**config.mk**
```make
export PLATFORM = asap7
export DESIGN_NAME = reg_file_sb
export DESIGN_NICKNAME = d
export VERILOG_FILES = /design/src/rtl/reg_file_sb.sv
export SDC_FILE = /design/constraint.sdc
export NUM_CORES = 2
export LEC_CHECK = 0
export BUFFER_PORTS_ARGS = -buffer_cell BUFx2_ASAP7_75t_R
export CAP_MARGIN = 0
export CORE_MARGIN = 3
export CORE_UTILIZATION = 40
export CORNER = TC
export CTS_CLUSTER_SIZE = 16
export DETAILED_ROUTE_END_ITERATION = 8
export PLACE_DENSITY = 0.54
export SYNTH_ARGS = -nofsm -noshare
export SYNTH_HDL_FRONTEND = slang
export SYNTH_SLANG_ARGS = --single-unit
```
**constraint.sdc**
```tcl
# times in ps, capacitances in fF
create_clock -name clk -period 2420 [get_ports clk]
set_input_delay 242 -clock clk [delete_from_list [all_inputs] [get_ports clk]]
set_output_delay 242 -clock clk [all_outputs]
set_load 1 [all_outputs]
```
**src/rtl/reg_file_sb.sv**
```systemverilog
// reg_file_sb: dual-read/dual-write register file with per-register pending-write scoreboard.
// Optional REG_FILE_BYPASS_EN forwards same-cycle write data and readiness to the read ports.
module reg_file_sb #(
  parameter int DATA_WIDTH = 32,
  parameter int ADDR_WIDTH = 5,
  parameter int V0_INDEX   = 2
) (
  input  logic                  clk,
  input  logic                  reset_n,
  input  logic [ADDR_WIDTH-1:0] addr_a,
  input  logic [ADDR_WIDTH-1:0] addr_b,
  output logic [DATA_WIDTH-1:0] a,
  output logic [DATA_WIDTH-1:0] b,
  output logic                  ready_a,
  output logic                  ready_b,
  input  logic                  wr0_en,
  input  logic [ADDR_WIDTH-1:0] wr0_addr,
  input  logic [DATA_WIDTH-1:0] wr0_data,
  input  logic                  wr1_en,
  input  logic [ADDR_WIDTH-1:0] wr1_addr,
  input  logic [DATA_WIDTH-1:0] wr1_data,
  input  logic                  claim_en,
  input  logic [ADDR_WIDTH-1:0] claim_addr,
  output logic                  claim_conflict,
  output logic [ADDR_WIDTH:0]   pending_count,
  output logic [DATA_WIDTH-1:0] register_v0
);
  localparam int NUM_REGS = 2**ADDR_WIDTH;
  logic [DATA_WIDTH-1:0] regs [NUM_REGS];
  logic [NUM_REGS-1:0] busy, busy_nxt;
  logic [ADDR_WIDTH:0] cnt_nxt;
  logic w0v, w1v, cv;
  assign w0v = wr0_en && wr0_addr != '0;
  assign w1v = wr1_en && wr1_addr != '0;
  assign cv = claim_en && claim_addr != '0;
  // a claim is a newer producer than any write landing in the same cycle
  always_comb begin
    busy_nxt = busy;
    if (w0v) busy_nxt[wr0_addr] = 1'b0;
    if (w1v) busy_nxt[wr1_addr] = 1'b0;
    if (cv) busy_nxt[claim_addr] = 1'b1;
    cnt_nxt = '0;
    for (int i = 0; i < NUM_REGS; i++) cnt_nxt += (ADDR_WIDTH+1)'(busy_nxt[i]);
  end
  always_ff @(posedge clk or negedge reset_n)
    if (!reset_n) begin
      for (int i = 0; i < NUM_REGS; i++) regs[i] <= '0;
      busy <= '0;
      claim_conflict <= 1'b0;
      pending_count <= '0;
    end else begin
      if (w0v) regs[wr0_addr] <= wr0_data;
      if (w1v) regs[wr1_addr] <= wr1_data;
      busy <= busy_nxt;
      claim_conflict <= cv && busy[claim_addr];
      pending_count <= cnt_nxt;
    end
`ifdef REG_FILE_BYPASS_EN
  logic w0a, w1a, w0b, w1b;
  assign w0a = w0v && wr0_addr == addr_a;
  assign w1a = w1v && wr1_addr == addr_a;
  assign w0b = w0v && wr0_addr == addr_b;
  assign w1b = w1v && wr1_addr == addr_b;
  assign a = w1a ? wr1_data : w0a ? wr0_data : regs[addr_a];
  assign b = w1b ? wr1_data : w0b ? wr0_data : regs[addr_b];
  assign ready_a = !busy[addr_a] || ((w0a || w1a) && !(cv && claim_addr == addr_a));
  assign ready_b = !busy[addr_b] || ((w0b || w1b) && !(cv && claim_addr == addr_b));
`else
  assign a = regs[addr_a];
  assign b = regs[addr_b];
  assign ready_a = !busy[addr_a];
  assign ready_b = !busy[addr_b];
`endif
  assign register_v0 = regs[V0_INDEX];
endmodule
```
==> flow_summary.yaml <==
route:
  drtPass1Iterations: 6
  wl_m2_um: 15000
  drt-vias-per-instance: 9.77
  vias: 104000
  remaining_drc_errors: 0
  dr_wl_m4_um: 8160
  wl_m3_um: 22600
  drt_wl_total_um: 47800
  drtAntennaViolNets: 0
  wl_per_cell_um: 4.49
  first_iter_violations: 3722
global_route:
  grt_pass1_wl_um: 63700
  grt_pass1_vias: 84800
  grt_usage_pct: 15.0
  overflow: 0
  grt_max_degree: 120
timing:
  min_period_over_period_pct: 48.4
  fmax_mhz: 854
  period_needed_ps: 1170
  hold_viol_final: 0
  tns_ps: 0
  slew_headroom_pct: -7.52
  worstMarginPinSlew_ps: 344
  final.setup_skew_ps: 5.98
  setup_viol: 0
  fin_ws_ps: 1250
  rsz0062_at_grt: "false"
  drv_slew: 80
floorplan:
  fp.dieW_um: 60.0
  core_area_um2: 2900
  die_h_um: 60.0
  die_area_um2: 3600
  ios: 199
  start_util_pct: 40.3
  rows: 199
worst_setup_path:
  critPathRequiredTime_ps: 2178
  cp_cell_sequence: "BUFx8 > BUFx6f > BUFx3 > BUFx3 > OA211x2 > AO21x1 > OA211x2 > OR3x1 > OA21x2 > BUFx2"
  path_max_fanout: 87
  slowest_delay_ps: 88
  crit_arrival_ps: 928
  crit_slowest_cell: "OA211x2"
  path_class: "in2out"
  worstSetupEndpointType: "primary output"
  start_kind: "primary input"
power:
  vdd.ir_drop.worst_v: 0.00199
  swShare_pct: 33.9
  power.switching_uw: 791
  powerDensity_nw_per_um2: 1920
  clkPwrFrac_pct: 22.7
  p_total_mw: 2.33
  seq_power_share_pct: 33.9
  p_comb_share_pct: 43.5
  p_int_mw: 1.54
  p_leak_nw: 832
synthesis:
  yosysWarnings: 1
  ys_types: 38
  synth_compound_area_share_pct: 35.0
  synthFlopType: "DFFASRHQNx1"
  synth-simple-area-share_pct: 19.7
  synthAdderAreaFrac_pct: 0.431
  async_reset_ff_share_pct: 100
  netlist_instances: 9670
  synth_xor_area_share_pct: 0.0825
  synth_seq_cells: 1030
  synthTopCellsByArea: "DFFASRHQNx1, OA211x2, NAND2x1"
  synth_top_area_cell: "DFFASRHQNx1"
  synth_comb_area_leader: "compound AO/OA/AOI/OAI gates"
  netlist.area_leader.share_pct: 33.5
  avgSynthCellArea_um2: 0.121
  syn_area_um2: 1170
  ys_seq_area_share_pct: 33.5
clock_network:
  cts_resized: 0
  cts_sinks: 1030
  clk_latency_ps: 104
  cts-root-buf: "BUFx16f"
  cts_buffer_depth: 3
  holdBufCountCts: 0
  cts_buffers: 74
  cts-htree-levels: 3
  clkTransAtPathRegs_ps: 15
  cts_setup_buffers: 0
  tritoncts: "done"
cells_and_area:
  diodes: 0
  instances_no_fill: 10600
  drive_above_1_share_pct: 31.6
  nets: 10200
  area_delta_synth_final_pct: 4.29
place:
  dp_hpwl_um: 28200
  place.gp.congestion: 0.639
  portBuffers: 198
  dp.cells: 10600
  preCtsSetupSlack_ps: 1174
run:
  cap_viol_max_count: 0
status:
  violations: "slew limit"
  status: "complete, but fails checks"
worst_hold_path:
  hold_class: "reg2reg"
==> layout make-up <==
type	instances	area, um^2
Clock inverter	1	0.379
Inverter	1114	49.1
Clock buffer	84	34.8
Tap cell	599	17.5
Multi-Input combinational cell	6406	645
Sequential cell	1030	390
Tie cell	1030	45.1
Fill cell	15000	1680
Timing Repair Buffer	377	34.9
==> cells in the mapped netlist (2+ instances only) <==
cell	n
BUFx2	1050
AO221x1	414
AND2x2	359
AND3x1	117
INVx2	3
XNOR2x2	4
FAx1	24
NOR2x2	7
OAI21x1	2
NAND2x1	1398
AOI21x1	45
INVx1	1111
OA211x2	1210
AO21x1	958
OR3x2	3
AO32x1	34
OA21x2	1063
XOR2x2	2
BUFx6f	4
AO222x2	30
DFFASRHQNx1	1030
OR2x2	15
OR3x1	235
AND4x1	11
NOR2x1	465
BUFx3	64
==> final timing paths <==
check	end	startpoint	slack, ps	cells after the start
setup / recovery	b[20]	addr_b[1]	1250	10
hold / removal	register_v0[8]$_DFF_PN0_	register_v0[8]$_DFF_PN0_	81	2
setup reg to reg	pending_count[4]$_DFF_PN0_	busy[7]$_DFF_PN0_	1609	21
hold reg to reg	register_v0[8]$_DFF_PN0_	register_v0[8]$_DFF_PN0_	81	2
max in group asynchronous	regs[732]$_DFF_PN0_	reset_n	1803	6
min in group asynchronous	regs[450]$_DFF_PN0_	reset_n	141	1
==> through the flow <==
stage	area, um^2	hold WS (ps)	utilization, %
3_5_place_dp	1180	79.0	40.7
5_1_grt	1220	82.3	42.0
3_3_place_gp	1180	78.0	40.7
2_1_floorplan	1210	76.4	-
6_report	1220	80.6	42.0
4_1_cts	1220	79.4	41.9
==> cells by family (layout without fill, tap and decap cells) <==
family | count (synthesis) | count (layout)
fa+ha+maj | 25 | 25
xor+xnor | 6 | 6
compound gates | 3757 | 3757
flops | 1030 | 1030
other cells | 1 | 1030
simple gates | 2618 | 2618
buf+inv | 2233 | 1576
==> cells in the final DEF, fill, tap and decap left out, types with 2 or more instances in the layout <==
cell type and n:
OA21x2 1063, INVx4 7, OA211x2 1210, FAx1 24, BUFx6f 49, OAI21x1 2, BUFx8 7, AND4x1 11
AND2x2 359, AO21x1 958, TIEHIx1 1030, BUFx24 80, OR3x1 235, BUFx2 192, OR2x2 15, INVx2 5
AO222x2 30, AOI21x1 45, OR3x2 3, AO221x1 414, XOR2x2 2, NOR2x1 465, DFFASRHQNx1 1030, AO32x1 34
AND3x1 117, NOR2x2 7, NAND2x1 1398, BUFx10 4, XNOR2x2 4, INVx1 1101, BUFx3 127
==> power groups by stage <==
stage               clock, mW  sequential, mW  combinational (mW)
CTS                     0.526           0.789                1.01
global placement            0           0.796                1.00
global route            0.543           0.798                1.06
floorplan                   0           0.774               0.883
detailed placement          0           0.797                1.00
finish                  0.529           0.790                1.02
==> per-layer routing <==
metal  global-route usage, %  vias to the layer above  part of all wire, %
M1                         -                    32800                    -
M2                      32.4                    59400                   31
M3                      30.2                    10700                   47
M4                      7.06                     1068                   17
M5                      3.42                       56                  3.8
M6                     0.409                       18                 0.32
M7                     0.108                        -                 0.10
==> worst max-delay path: cells and delay by family <==
family,cells,cell delay (ps)
AOI/OAI and AO/OA,4,175
buffers and inverters,5,280
and+or+nand+nor,1,46
==> registers in the layout (all words and copies together), names as in the netlist <==
| name | flops |
|---|---|
| busy | 31 |
| claim_conflict | 1 |
| pending_count | 6 |
| register_v0 | 32 |
| regs | 960 |
(Power assumes the default switching activity.)
